<file path="src/rtl/zrb_uart_tx_arbiter.sv">
// ---------------------------------------------------------------------------
// zrb_uart_tx_arbiter
//
// Purpose: round-robin packet arbiter sharing one UART transmit write port
// among NUM_REQ byte-stream requesters. A grant is held for a whole packet.
// Each packet optionally starts with a header byte (ID_BASE + requester
// index), and its payload is cut off after MAX_LEN bytes.
//
// Ports:
//   clk        in   system clock, rising edge
//   reset_n    in   asynchronous active-low reset
//   req        in   per-requester byte valid / packet in progress
//   data       in   flattened payload bytes, requester i at data[8*i +: 8]
//   last       in   per-requester "current byte is the final one"
//   ack        out  one-hot, byte of the granted requester consumed
//   grant      out  one-hot registered owner, 0 when idle
//   tx_en      in   UART TX FIFO can accept a byte
//   wr         out  write strobe to the UART TX FIFO
//   data_out   out  byte to the UART TX FIFO (valid with wr)
//   busy       out  a packet is being handled
//   forced_end out  1-cycle pulse after a packet is cut at MAX_LEN
// ---------------------------------------------------------------------------
module zrb_uart_tx_arbiter #(
  parameter int          NUM_REQ = 4,
  parameter bit          HDR_EN  = 1'b1,
  parameter logic [7:0]  ID_BASE = 8'hA0,
  parameter int          MAX_LEN = 16
) (
  input  logic                 clk,
  input  logic                 reset_n,
  input  logic [NUM_REQ-1:0]   req,
  input  logic [8*NUM_REQ-1:0] data,
  input  logic [NUM_REQ-1:0]   last,
  output logic [NUM_REQ-1:0]   ack,
  output logic [NUM_REQ-1:0]   grant,
  input  logic                 tx_en,
  output logic                 wr,
  output logic [7:0]           data_out,
  output logic                 busy,
  output logic                 forced_end
);

  localparam int IDX_W = (NUM_REQ > 1) ? $clog2(NUM_REQ) : 1;

  typedef enum logic [1:0] {
    ST_IDLE    = 2'd0,
    ST_HEADER  = 2'd1,
    ST_PAYLOAD = 2'd2
  } state_e;

  state_e             state_q, state_d;
  logic [NUM_REQ-1:0] grant_q, grant_d;
  logic [IDX_W-1:0]   gidx_q, gidx_d;
  logic [IDX_W-1:0]   ptr_q, ptr_d;
  logic [7:0]         cnt_q, cnt_d;
  logic               fe_q, fe_d;

  logic [IDX_W-1:0]   sel;
  logic               sel_vld;
  logic               req_g;
  logic               last_g;
  logic [7:0]         data_g;
  logic [8:0]         cnt_inc;
  logic               hit_max;
  logic               pay_wr;

  // Round-robin pick: scan from ptr+1 upward (cyclically). The loop runs
  // from the lowest priority to the highest so the highest-priority asserted
  // requester is the last assignment and wins.
  always_comb begin
    sel     = '0;
    sel_vld = 1'b0;
    for (int k = NUM_REQ; k >= 1; k--) begin
      if (req[(int'(ptr_q) + k) % NUM_REQ]) begin
        sel     = IDX_W'((int'(ptr_q) + k) % NUM_REQ);
        sel_vld = 1'b1;
      end
    end
  end

  assign req_g   = req[gidx_q];
  assign last_g  = last[gidx_q];
  assign data_g  = data[{gidx_q, 3'b000} +: 8];
  // Nine bits so that byte_cnt+1 is compared without wrapping.
  assign cnt_inc = {1'b0, cnt_q} + 9'd1;
  assign hit_max = (cnt_inc == 9'(MAX_LEN));
  assign pay_wr  = (state_q == ST_PAYLOAD) && tx_en && req_g;

  // Write-side outputs are combinational on tx_en/req so the FIFO captures
  // the byte on the same edge that the requester sees its ack.
  always_comb begin
    wr       = 1'b0;
    ack      = '0;
    data_out = 8'h00;
    case (state_q)
      ST_HEADER: begin
        wr       = tx_en;
        data_out = ID_BASE + {{(8-IDX_W){1'b0}}, gidx_q};
      end
      ST_PAYLOAD: begin
        wr       = pay_wr;
        data_out = data_g;
        ack      = grant_q & {NUM_REQ{pay_wr}};
      end
      default: ;
    endcase
  end

  assign grant      = grant_q;
  assign busy       = (state_q != ST_IDLE);
  assign forced_end = fe_q;

  always_comb begin
    state_d = state_q;
    grant_d = grant_q;
    gidx_d  = gidx_q;
    ptr_d   = ptr_q;
    cnt_d   = cnt_q;
    fe_d    = 1'b0;
    case (state_q)
      ST_IDLE: begin
        if (sel_vld) begin
          grant_d = NUM_REQ'(1) << sel;
          gidx_d  = sel;
          cnt_d   = 8'd0;
          state_d = HDR_EN ? ST_HEADER : ST_PAYLOAD;
        end
      end
      ST_HEADER: begin
        // Header goes out even if the requester has already dropped req.
        if (tx_en) state_d = ST_PAYLOAD;
      end
      ST_PAYLOAD: begin
        if (!req_g) begin
          // Requester withdrew: abandon the packet without writing.
          state_d = ST_IDLE;
          ptr_d   = gidx_q;
          grant_d = '0;
        end else if (tx_en) begin
          cnt_d = cnt_inc[7:0];
          if (last_g || hit_max) begin
            state_d = ST_IDLE;
            ptr_d   = gidx_q;
            grant_d = '0;
            fe_d    = !last_g;
          end
        end
      end
      default: begin
        state_d = ST_IDLE;
        grant_d = '0;
      end
    endcase
  end

  always_ff @(posedge clk or negedge reset_n) begin
    if (!reset_n) begin
      state_q <= ST_IDLE;
      grant_q <= '0;
      gidx_q  <= '0;
      ptr_q   <= IDX_W'(NUM_REQ - 1);
      cnt_q   <= 8'd0;
      fe_q    <= 1'b0;
    end else begin
      state_q <= state_d;
      grant_q <= grant_d;
      gidx_q  <= gidx_d;
      ptr_q   <= ptr_d;
      cnt_q   <= cnt_d;
      fe_q    <= fe_d;
    end
  end

endmodule

</file>
<file path="config.mk">
export PLATFORM = ihp-sg13g2
export DESIGN_NAME = zrb_uart_tx_arbiter
export DESIGN_NICKNAME = d
export VERILOG_FILES = /design/src/rtl/zrb_uart_tx_arbiter.sv
export SDC_FILE = /design/constraint.sdc
export NUM_CORES = 1
export LEC_CHECK = 0
export ABC_AREA = 0
export BUFFER_PORTS_ARGS = -buffer_cell sg13g2_buf_2
export CAP_MARGIN = 20
export CORE_UTILIZATION = 40
export DETAILED_ROUTE_END_ITERATION = 8
export GPL_TIMING_DRIVEN = 0
export MAX_ROUTING_LAYER = Metal4
export PLACE_DENSITY = 0.68
export SETUP_SLACK_MARGIN = 0.4
export SYNTH_ARGS = -nofsm -noshare
export SYNTH_HDL_FRONTEND = slang
export SYNTH_SLANG_ARGS = --single-unit
</file>
<file path="constraint.sdc">
create_clock -name clk -period 2.5 [get_ports clk]
set_input_delay 0.5 -clock clk [delete_from_list [all_inputs] [get_ports clk]]
set_output_delay 0.5 -clock clk [all_outputs]
set_load 0.02 [all_outputs]
</file>
==> impl_metrics.env, run 1 <==
export IMPL_cts_root_buf="buf_4"
export IMPL_p_per_area_nw_per_um2=448
export IMPL_grt_pass1_wl_um=8530
export IMPL_yosysWarnings=1
export IMPL_core_area_um2=5450
export IMPL_postRouteAntennaNets=0
export IMPL_wl_metal3_um=1870
export IMPL_crit_path_end_kind="primary output"
export IMPL_post_drt_wl_per_cell_um=26.6
export IMPL_setup_viol=0
export IMPL_place_ws_ns=0.579
export IMPL_cp_data_arrival_time_ns=1.43
export IMPL_worst_pin_slew_ns=0.344
export IMPL_seq_power_share_pct=42.2
export IMPL_syn_area_um2=2320
export IMPL_r2r_start="gidx_q[0]"
export IMPL_insertion_delay_ns=0.18
export IMPL_clkPwrFrac_pct=10.5
export IMPL_grt_pass1_vias=1271
export IMPL_clock_sinks=19
export IMPL_drive_above_1_share_pct=33.3
export IMPL_routedLengthmetal2_um=3460
export IMPL_p_sw_uw=417
export IMPL_period_minus_slack_ns=1.93
export IMPL_slew_headroom_pct=86.3
export IMPL_crit_start="req[3]"
export IMPL_htreeDepth=2
export IMPL_tns_ns=0
export IMPL_drc_errors=0
export IMPL_min_path_cells=1
export IMPL_crit_path_max_fanout=8
export IMPL_wl_metal4_um=188
export IMPL_yosysSeqAreaShare_pct=40.2
export IMPL_path_clk_slew_ns=0.04
export IMPL_nWellTaps=0
export IMPL_io_buffers=61
export IMPL_grt_use_total_pct=8.79
export IMPL_timing_fmax_ghz=0.519
export IMPL_synth_top_area_share_pct=40.2
export IMPL_slew_violations=0
export IMPL_start_util_pct=42.5
export IMPL_hp_start="cnt_q[3]"
export IMPL_nets=251
export IMPL_die_x_um=111
export IMPL_p_leak_nw=173
export IMPL_synth_seq_cells=19
export IMPL_post_route_cell_area_um2=3000
export IMPL_grt_max_degree=9
export IMPL_critical_path_class="primary input to primary output"
export IMPL_hpwl_um=4730
export IMPL_post_cts_setup_buffer_count=0
export IMPL_cts_repair_resized=0
export IMPL_p_sw_share_pct=31.0
export IMPL_ys_types=25
export IMPL_run_status="complete, no violations"
export IMPL_routed_wl_um=5520
export IMPL_required_ns=2.00
export IMPL_max_cap_viol_count=0
export IMPL_netlist_instances=133
export IMPL_rsz0062_at_grt="false"
export IMPL_antenna_cells=0
export IMPL_vias=1213
export IMPL_globalplace_congestion=0.638
export IMPL_avgSynthCellArea_um2=17.4
export IMPL_setup_ws_ns=0.573
export IMPL_first_pass_iters=4
export IMPL_drv_fanout=0
export IMPL_finClkSkew_ns=0.00702
export IMPL_peakVddDrop_uv=3550
export IMPL_cts_buffers=5
export IMPL_fp_dieH_um=111
export IMPL_top_level_ports=62
export IMPL_viasPerCell=5.86
export IMPL_antenna_found_initial=0
export IMPL_grt_ovfl_total=0
export IMPL_crit_path_start_kind="primary input"
export IMPL_ctsHoldBuffers=0
export IMPL_area_delta_synth_final_pct=29.4
export IMPL_yosys_area_top_type="dfrbpq_1"
export IMPL_hp_class="register to register"
export IMPL_hold_slack_ns=0.306
export IMPL_place_area_um2=2920
export IMPL_ys_top_cells_by_area="dfrbpq_1 (40%), mux4_1 (16%), o21ai_1 (4.7%)"
export IMPL_cts_tree="done"
export IMPL_p_comb_share_pct=47.3
export IMPL_clockBufferDepth=2
export IMPL_period_share_pct=77.1
export IMPL_r2r_worst_path_cells=8
export IMPL_finalHoldViolCount=0
export IMPL_dieArea_um2=12300
export IMPL_syn_num_nets=176
export IMPL_drt_initial_drc_count=94
export IMPL_fillerInstances=299
export IMPL_core_rowCount=19
export IMPL_intPower_uw=926
synthesized netlist by cell type:
master / number
a21oi_1: 4
mux2_1: 4
nand2_1: 8
nand3b_1: 1
mux4_1: 10
nand4_1: 2
and4_1: 1
dfrbpq_1: 19
inv_1: 11
nand2b_1: 3
nor2b_1: 4
nor4_1: 1
buf_8: 2
or4_1: 1
xor2_1: 4
nor3_1: 3
a22oi_1: 5
nand3_1: 8
o21ai_1: 12
buf_1: 3
buf_2: 1
and2_1: 11
nor2_1: 9
a21o_1: 4
and3_1: 2
worst paths after layout:
check	to	slack [ns]
worst max-delay path	ack[1]	0.57
worst min register to register	cnt_q[3]	0.31
min in group asynchronous	cnt_q[6]	0.62
max in group asynchronous	cnt_q[2]	1.58
worst min-delay path	cnt_q[3]	0.31
worst max register to register	cnt_q[7]	1.15
power groups by stage:
stage	Combinational, mW	Clock, mW	Sequential, mW
global route	0.688	0.158	0.575
global placement	0.615	0	0.568
CTS	0.639	0.145	0.567
floorplan	0.451	0	0.569
finish	0.634	0.141	0.567
detailed placement	0.637	0	0.571
cells by family (layout without fill, tap and decap cells):
| group | Yosys count | count (layout) | synth area share, % |
|---|---|---|---|
| AOI/OAI and AO/OA | 25 | 25 | 10.8 |
| xor gates and xnor gates | 4 | 4 | 2.51 |
| buffers and inverters | 17 | 91 | 5.95 |
| DFF | 19 | 19 | 40.2 |
| muxes | 14 | 14 | 19.6 |
| and+or+nand+nor | 54 | 54 | 21.0 |
state kept, by name, summed over array words and instances, names as in the netlist:
| register | cells |
|---|---|
| cnt_q | 8 |
| forced_end | 1 |
| gidx_q | 2 |
| grant | 4 |
| ptr_q | 2 |
| state_q | 2 |
through the flow:
| stage | utilization, % | total power [mW] | instances |
|---|---|---|---|
| 4_1_cts | 55.1 | 1.35 | 207 |
| 5_1_grt | 55.1 | 1.42 | 207 |
| 2_1_floorplan | - | 1.02 | 133 |
| 3_3_place_gp | 52.7 | 1.18 | 194 |
| 6_report | 55.1 | 1.34 | 207 |
| 3_5_place_dp | 53.6 | 1.21 | 201 |
cell type report:
type | instances | area [um2] | share of cell area [%]
buffer | 6 | 78.0 | 2.60
clock inverter | 1 | 5.44 | 0.181
clock buffer | 5 | 72.6 | 2.42
sequential | 19 | 931 | 31.0
multi-input combinational | 97 | 1250 | 41.6
inverter | 11 | 59.9 | 2.00
timing repair buffer | 68 | 604 | 20.1
routing by layer:
metal / part of all wire (%) / GRT usage (%)
Metal4: 3.4 / 0
Metal5: 0 / -
Metal3: 34 / 8.15
Metal2: 63 / 18.4
critical path: stages:
cell and delay, ns:
buf_2 0.09, mux4_1 0.22, and3_1 0.16, buf_8 0.08
buf_1 0.15, and2_1 0.12, buf_2 0.10
cells in the final DEF (no fill, tap or decap), drive strengths merged, types with 3 or more instances in the layout:
| cell type | instances |
|---|---|
| dfrbpq | 19 |
| inv | 12 |
| buf | 79 |
| a21o | 4 |
| nor3 | 3 |
| nand3 | 8 |
| mux2 | 4 |
| nor2 | 9 |
| and2 | 11 |
| o21ai | 12 |
| mux4 | 10 |
| nand2 | 8 |
| nor2b | 4 |
| a21oi | 4 |
| nand2b | 3 |
| a22oi | 5 |
| xor2 | 4 |
No activity file was read; power rests on OpenSTA's default activity.
==> inputs of run 2 (changes only) <==
PLACE_DENSITY = 0.71   (was 0.68)
clock period = 1.6 ns   (was 2.5 ns; I/O delays follow)
==> run 2 against run 1 <==
  * Via count rose by 6.2%
  * Cell count rose by 4.8%
  * Largest power group unchanged
  * Highest routed layer unchanged
  * Critical endpoint is now ack[2]
  * Sequential cell count did not move
==> impl_metrics.env, run 2 (same netlist as run 1, synthesis figures left out) <==
export IMPL_run_status="complete, no violations"
export IMPL_crit_path_start_kind="register"
export IMPL_wl_metal3_um=2910
export IMPL_vias=1288
export IMPL_path_clk_slew_ns=0.04
export IMPL_top_level_ports=62
export IMPL_required_ns=1.28
export IMPL_final_cell_mix="buf_2 (61), dfrbpq_1 (17), inv_1 (12), o21ai_1 (12), buf_1 (11)"
export IMPL_clock_sinks=19
export IMPL_finClkSkew_ns=0.00226
export IMPL_hp_class="register to register"
export IMPL_slew_violations=0
export IMPL_nWellTaps=0
export IMPL_p_per_area_nw_per_um2=693
export IMPL_place_area_um2=2920
export IMPL_antenna_found_initial=0
export IMPL_largest_reg_flops=8
export IMPL_drc_errors=0
export IMPL_grt_pass1_wl_um=9780
export IMPL_tns_ns=0
export IMPL_area_delta_synth_final_pct=43.0
export IMPL_worst_pin_slew_ns=0.317
export IMPL_top_register="cnt_q"
export IMPL_period_minus_slack_ns=1.45
export IMPL_final_common_cell="buf_2"
export IMPL_hpwl_um=5120
export IMPL_max_cap_viol_count=0
export IMPL_cpMostUsedCell="buf_8"
export IMPL_antenna_cells=0
export IMPL_critical_path_top_delay_family="buffers and inverters"
export IMPL_grt_ovfl_total=0
export IMPL_core_area_um2=5450
export IMPL_core_rowCount=19
export IMPL_critical_path_class="register to primary output"
export IMPL_wl_metal4_um=113
export IMPL_routedLengthmetal2_um=3360
export IMPL_drv_fanout=0
export IMPL_path_buf_inv=4
export IMPL_dieArea_um2=12300
export IMPL_first_pass_iters=4
export IMPL_nets=261
export IMPL_htreeDepth=2
export IMPL_place_ws_ns=0.0166
export IMPL_period_share_pct=90.7
export IMPL_start_util_pct=42.5
export IMPL_finalHoldViolCount=0
export IMPL_setup_ws_ns=0.150
export IMPL_crit_path_end_kind="primary output"
export IMPL_slew_headroom_pct=87.3
export IMPL_die_x_um=111
export IMPL_crit_path_max_fanout=4
export IMPL_grt_max_degree=9
export IMPL_post_drt_wl_per_cell_um=29.5
export IMPL_cts_root_buf="buf_4"
export IMPL_post_route_cell_area_um2=3310
export IMPL_clockBufferDepth=2
export IMPL_peakVddDrop_uv=3880
export IMPL_crit_chain="buf_8, mux4_1, and3_1, buf_8, buf_16, and2_1, buf_2"
export IMPL_timing_fmax_ghz=0.689
export IMPL_postRouteAntennaNets=0
export IMPL_viasPerCell=5.94
export IMPL_cp_data_arrival_time_ns=1.13
export IMPL_fp_dieH_um=111
export IMPL_p_leak_nw=159
export IMPL_hold_slack_ns=0.314
export IMPL_cts_tree="done"
export IMPL_cts_buffers=5
export IMPL_routed_wl_um=6390
export IMPL_drive_above_1_share_pct=41.0
export IMPL_slowest_stage="mux4_1"
export IMPL_rsz0062_at_grt="true"
export IMPL_setup_viol=0
export IMPL_globalplace_congestion=0.818
export IMPL_insertion_delay_ns=0.19
export IMPL_grt_use_total_pct=10.3
export IMPL_io_buffers=61
export IMPL_critPathMaxStageDelay_ns=0.21
export IMPL_grt_pass1_vias=1384
export IMPL_drt_initial_drc_count=94
## run 2: changes by cell type in the layout (fill, tap and decap cells not counted), moves of 2 or more
cell | previous run | this run
buf_8 | 2 | 7
and2_1 | 11 | 8
and2_2 | 0 | 3
buf_16 | 0 | 3
nand2_1 | 8 | 5
nand2_2 | 0 | 3
buf_4 | 5 | 7
dfrbpq_1 | 19 | 17
dfrbpq_2 | 0 | 2
## run 2: repair_timing
action	in CTS	in global routing
setup endpoints to repair	19	27
gates resized for setup	17	18
setup buffers	7	3
hold buffers	0	0
pin swaps	6	4
## run 2: worst register-to-register path, delay by kind of cell, from the launching register on
kind,cells,stage delay (ns)
XOR/XNOR,1,0.13
buffers and inverters,6,0.44
flip-flops,1,0.19
multiplexers,1,0.21
AND/OR/NAND/NOR,3,0.34
## run 2: per-stage QoR
stage | total power, mW | util, % | cells
detailed placement | 1.90 | 53.6 | 201
global route | 2.43 | 60.8 | 217
global placement | 1.84 | 52.7 | 194
CTS | 2.22 | 57.9 | 214
floorplan | 1.59 | - | 133
finish | 2.30 | 60.8 | 217
## run 2: routing by layer
layer,track usage [%],vias up,share of wire [%]
Metal3,11.5,25,46
Metal2,18.9,594,53
Metal4,0,0,1.8
Metal5,-,-,0
Metal1,-,669,-
## run 2: area by class of cell
| type | instances | area [um2] |
|---|---|---|
| inverter | 11 | 59.9 |
| timing repair buffer | 78 | 878 |
| clock inverter | 1 | 5.44 |
| buffer | 6 | 85.3 |
| multi-input combinational | 97 | 1280 |
| clock buffer | 5 | 72.6 |
| fill | 296 | 2130 |
| sequential | 19 | 934 |
## run 2: worst paths after layout
path / endpoint / start / cells after the start / slack (ns)
worst max-delay path: ack[2] / gidx_q[0] / 7 / 0.15
max in group asynchronous: grant[2] / reset_n / 3 / 0.84
worst max register to register: cnt_q[7] / gidx_q[0] / 11 / 0.16
min in group asynchronous: grant[3] / reset_n / 2 / 0.46
worst min-delay path: cnt_q[3] / cnt_q[3] / 1 / 0.31
worst min register to register: cnt_q[3] / cnt_q[3] / 1 / 0.31
## run 2: power by group
part           internal (mW)  switching, mW
Sequential             0.811         0.0818
Combinational          0.647          0.524
Clock                  0.117          0.117
Total                   1.57          0.722
==> inputs of run 3 (changes only) <==
--- a/config.mk
+++ b/config.mk
@@ -6,5 +6,5 @@
 export NUM_CORES = 1
 export LEC_CHECK = 0
-export ABC_AREA = 0
+export ABC_AREA = 1
 export BUFFER_PORTS_ARGS = -buffer_cell sg13g2_buf_2
 export CAP_MARGIN = 20
@@ -13,5 +13,5 @@
 export GPL_TIMING_DRIVEN = 0
 export MAX_ROUTING_LAYER = Metal4
-export PLACE_DENSITY = 0.71
+export PLACE_DENSITY = 0.68
 export SETUP_SLACK_MARGIN = 0.4
 export SYNTH_ARGS = -nofsm -noshare
==> constraint.sdc (replaced) <==
create_clock -name clk -period 1.6 [get_ports clk]
set_input_delay 0.08 -clock clk [delete_from_list [all_inputs] [get_ports clk]]
set_output_delay 0.08 -clock clk [all_outputs]
set_load 0.02 [all_outputs]
==> run 3 against run 2 <==
  * Register-to-register slack better by 0.23 ns
  * Synthesized area is 18% higher
  * Worst setup slack better by 0.23 ns
  * Combinational power is 44% higher
  * Routed wire length is 6.4% higher
  * Core utilization is 1.2 points lower
  * Clock skew is 0.0018 ns higher
  * Critical path depth is 3 higher
  * Sequential cell count stayed put
  * Cell count is 58% higher
  * Design area is 17% higher
  * Clock-buffer cell count stayed put
  * Highest routed layer unchanged
==> impl_metrics.env, run 3 <==
export IMPL_grt_pass1_wl_um=9980
export IMPL_routed_wl_um=6800
export IMPL_yosysWarnings=1
export IMPL_peakVddDrop_uv=5730
export IMPL_final_seq_area_um2=938
export IMPL_critical_path_class="register to primary output"
export IMPL_grt_pass1_vias=1616
export IMPL_first_pass_iters=4
export IMPL_routedLengthmetal2_um=4130
export IMPL_p_leak_nw=186
export IMPL_slew_violations=0
export IMPL_yosys_top_cells_count="nand2_1 (58), inv_1 (30), a21oi_1 (25)"
export IMPL_synth_seq_cells=19
export IMPL_core_rowCount=21
export IMPL_finalHoldViolCount=0
export IMPL_antenna_found_initial=0
export IMPL_final_common_cell="buf_2"
export IMPL_clockBufferDepth=2
export IMPL_clock_sinks=19
export IMPL_netlist_instances=237
export IMPL_synthMuxAreaShare_pct=0
export IMPL_dieArea_um2=13900
export IMPL_final_cell_mix="buf_2 (64), nand2_1 (49), inv_1 (31)"
export IMPL_crit_path_end_kind="primary output"
export IMPL_globalplace_congestion=0.651
export IMPL_postRouteAntennaNets=0
export IMPL_core_area_um2=6520
export IMPL_slowest_stage="dfrbpq_2"
export IMPL_critPathMaxStageDelay_ns=0.19
export IMPL_yosysMostFrequentCell="nand2_1"
export IMPL_yosysSeqAreaShare_pct=34.0
export IMPL_rsz0062_at_grt="true"
export IMPL_fp_dieH_um=118
export IMPL_hpwl_um=5130
export IMPL_area_delta_synth_final_pct=41.9
export IMPL_crit_chain="buf_1, inv_2, nand2_1, nand3_1, and2_2, nand3_1, buf_4, buf_8, nor2b_1, buf_2"
export IMPL_synth_compound_area_share_pct=17.0
export IMPL_cts_tree="done"
export IMPL_ys_types=22
export IMPL_period_minus_slack_ns=1.22
export IMPL_max_cap_viol_count=0
export IMPL_period_share_pct=76.3
export IMPL_cpMostUsedCell="nand3_1"
export IMPL_drt_initial_drc_count=61
export IMPL_multi_input_area_um2=1590
export IMPL_start_util_pct=42.0
export IMPL_synth_simple_gate_area_share_pct=37.8
export IMPL_cts_root_buf="buf_4"
export IMPL_timing_fmax_ghz=0.819
export IMPL_htreeDepth=2
export IMPL_synth_comb_area_leader="simple AND/OR/NAND/NOR gates"
export IMPL_io_buffers=61
export IMPL_hp_class="primary input to register"
export IMPL_post_drt_wl_per_cell_um=19.9
export IMPL_yosys_area_top_type="dfrbpq_1"
export IMPL_grt_ovfl_total=0
export IMPL_setup_viol=0
export IMPL_largest_reg_flops=8
export IMPL_top_level_ports=62
export IMPL_viasPerCell=5.04
export IMPL_wl_metal4_um=95
export IMPL_drive_above_1_share_pct=33.3
export IMPL_synth_top_area_share_pct=34.0
export IMPL_syn_num_nets=280
export IMPL_insertion_delay_ns=0.19
export IMPL_cts_buffers=5
export IMPL_crit_path_max_fanout=5
export IMPL_drv_fanout=0
export IMPL_syn_area_um2=2740
export IMPL_nets=386
export IMPL_fillerInstances=388
export IMPL_ctsHoldBuffers=0
export IMPL_finClkSkew_ns=0.00404
export IMPL_top_register="cnt_q"
export IMPL_path_clk_slew_ns=0.04
export IMPL_slew_headroom_pct=90.2
export IMPL_grt_max_degree=9
export IMPL_crit_path_start_kind="register"
export IMPL_die_x_um=118
export IMPL_wl_metal3_um=2580
export IMPL_cp_data_arrival_time_ns=1.14
export IMPL_grt_use_total_pct=8.76
export IMPL_drc_errors=0
export IMPL_synth_ff_type="dfrbpq_1"
export IMPL_required_ns=1.52
export IMPL_synthXorXnorAreaFrac_pct=1.06
export IMPL_ys_top_cells_by_area="dfrbpq_1 (34%), nand2_1 (15%), a21oi_1 (8.3%)"
export IMPL_antenna_cells=0
export IMPL_nWellTaps=0
export IMPL_finish_utilization_pct=59.6
export IMPL_worst_pin_slew_ns=0.246
export IMPL_p_per_area_nw_per_um2=722
export IMPL_vias=1725
export IMPL_tns_ns=0
export IMPL_avgSynthCellArea_um2=11.5
export IMPL_run_status="complete, no violations"
==> run 3: area by class of cell <==
class	instances	area share (%)
clock inverter	1	0.140
inverter	33	4.77
multi-input combinational	178	41.0
timing repair buffer	99	25.6
clock buffer	5	1.87
sequential	19	24.2
buffer	7	2.48
==> run 3: worst paths after layout <==
path / start / end / slack (ns) / cells past startpoint
max: gidx_q[0] / ack[1] / 0.38 / 10
min: tx_en / state_q[0] / 0.06 / 2
max reg2reg: gidx_q[0] / cnt_q[3] / 0.39 / 13
min reg2reg: cnt_q[3] / cnt_q[3] / 0.31 / 2
max in group asynchronous: reset_n / cnt_q[2] / 0.97 / 3
min in group asynchronous: reset_n / ptr_q[0] / 0.21 / 2
==> run 3: cell families (layout without fill, tap and decap cells) <==
kind of cell	count (synthesis)	count (layout)
buffers and inverters	40	145
AOI/OAI and AO/OA	50	50
xor gates and xnor gates	2	2
and+or+nand+nor	126	126
DFF	19	19
==> run 3: metrics by stage <==
| step | cell area [um2] | setup slack, ns | hold slack (ns) | cells | power [mW] |
|---|---|---|---|---|---|
| 3_3_place_gp | 3290 | 0.369 | 0.260 | 298 | 2.13 |
| 5_1_grt | 3880 | 0.313 | 0.0766 | 342 | 3.01 |
| 6_report | 3880 | 0.379 | 0.0633 | 342 | 2.80 |
| 3_5_place_dp | 3370 | 0.0970 | 0.261 | 309 | 2.17 |
| 4_1_cts | 3610 | 0.395 | 0.0647 | 324 | 2.55 |
| 2_1_floorplan | 2740 | 0.577 | 0.163 | 237 | 1.78 |
==> run 3: timing repair <==
| item | in CTS | in global routing |
|---|---|---|
| setup endpoints to repair | 27 | 27 |
| pin swaps | 4 | 8 |
| setup buffers | 9 | 18 |
| endpoints found under the hold margin | 0 | 0 |
| resized for setup | 18 | 28 |
==> run 3: metal layers <==
metal | global-route usage (%) | vias to the layer above | share of wire [%]
Metal1 | - | 979 | -
Metal2 | 17.3 | 726 | 61
Metal3 | 8.89 | 20 | 38
Metal4 | 0 | 0 | 1.4
Metal5 | - | - | 0
==> run 3: critical path: cells and delay by family (launching register included) <==
family | cells | cell delay [ns]
DFF | 1 | 0.19
and+or+nand+nor | 5 | 0.36
buffers and inverters | 5 | 0.40
==> run 3: power by group <==
part           internal [mW]  total [mW]  switching, mW
registers              0.835       0.898         0.0633
logic                  0.770        1.68          0.913
clock network          0.117       0.224          0.107
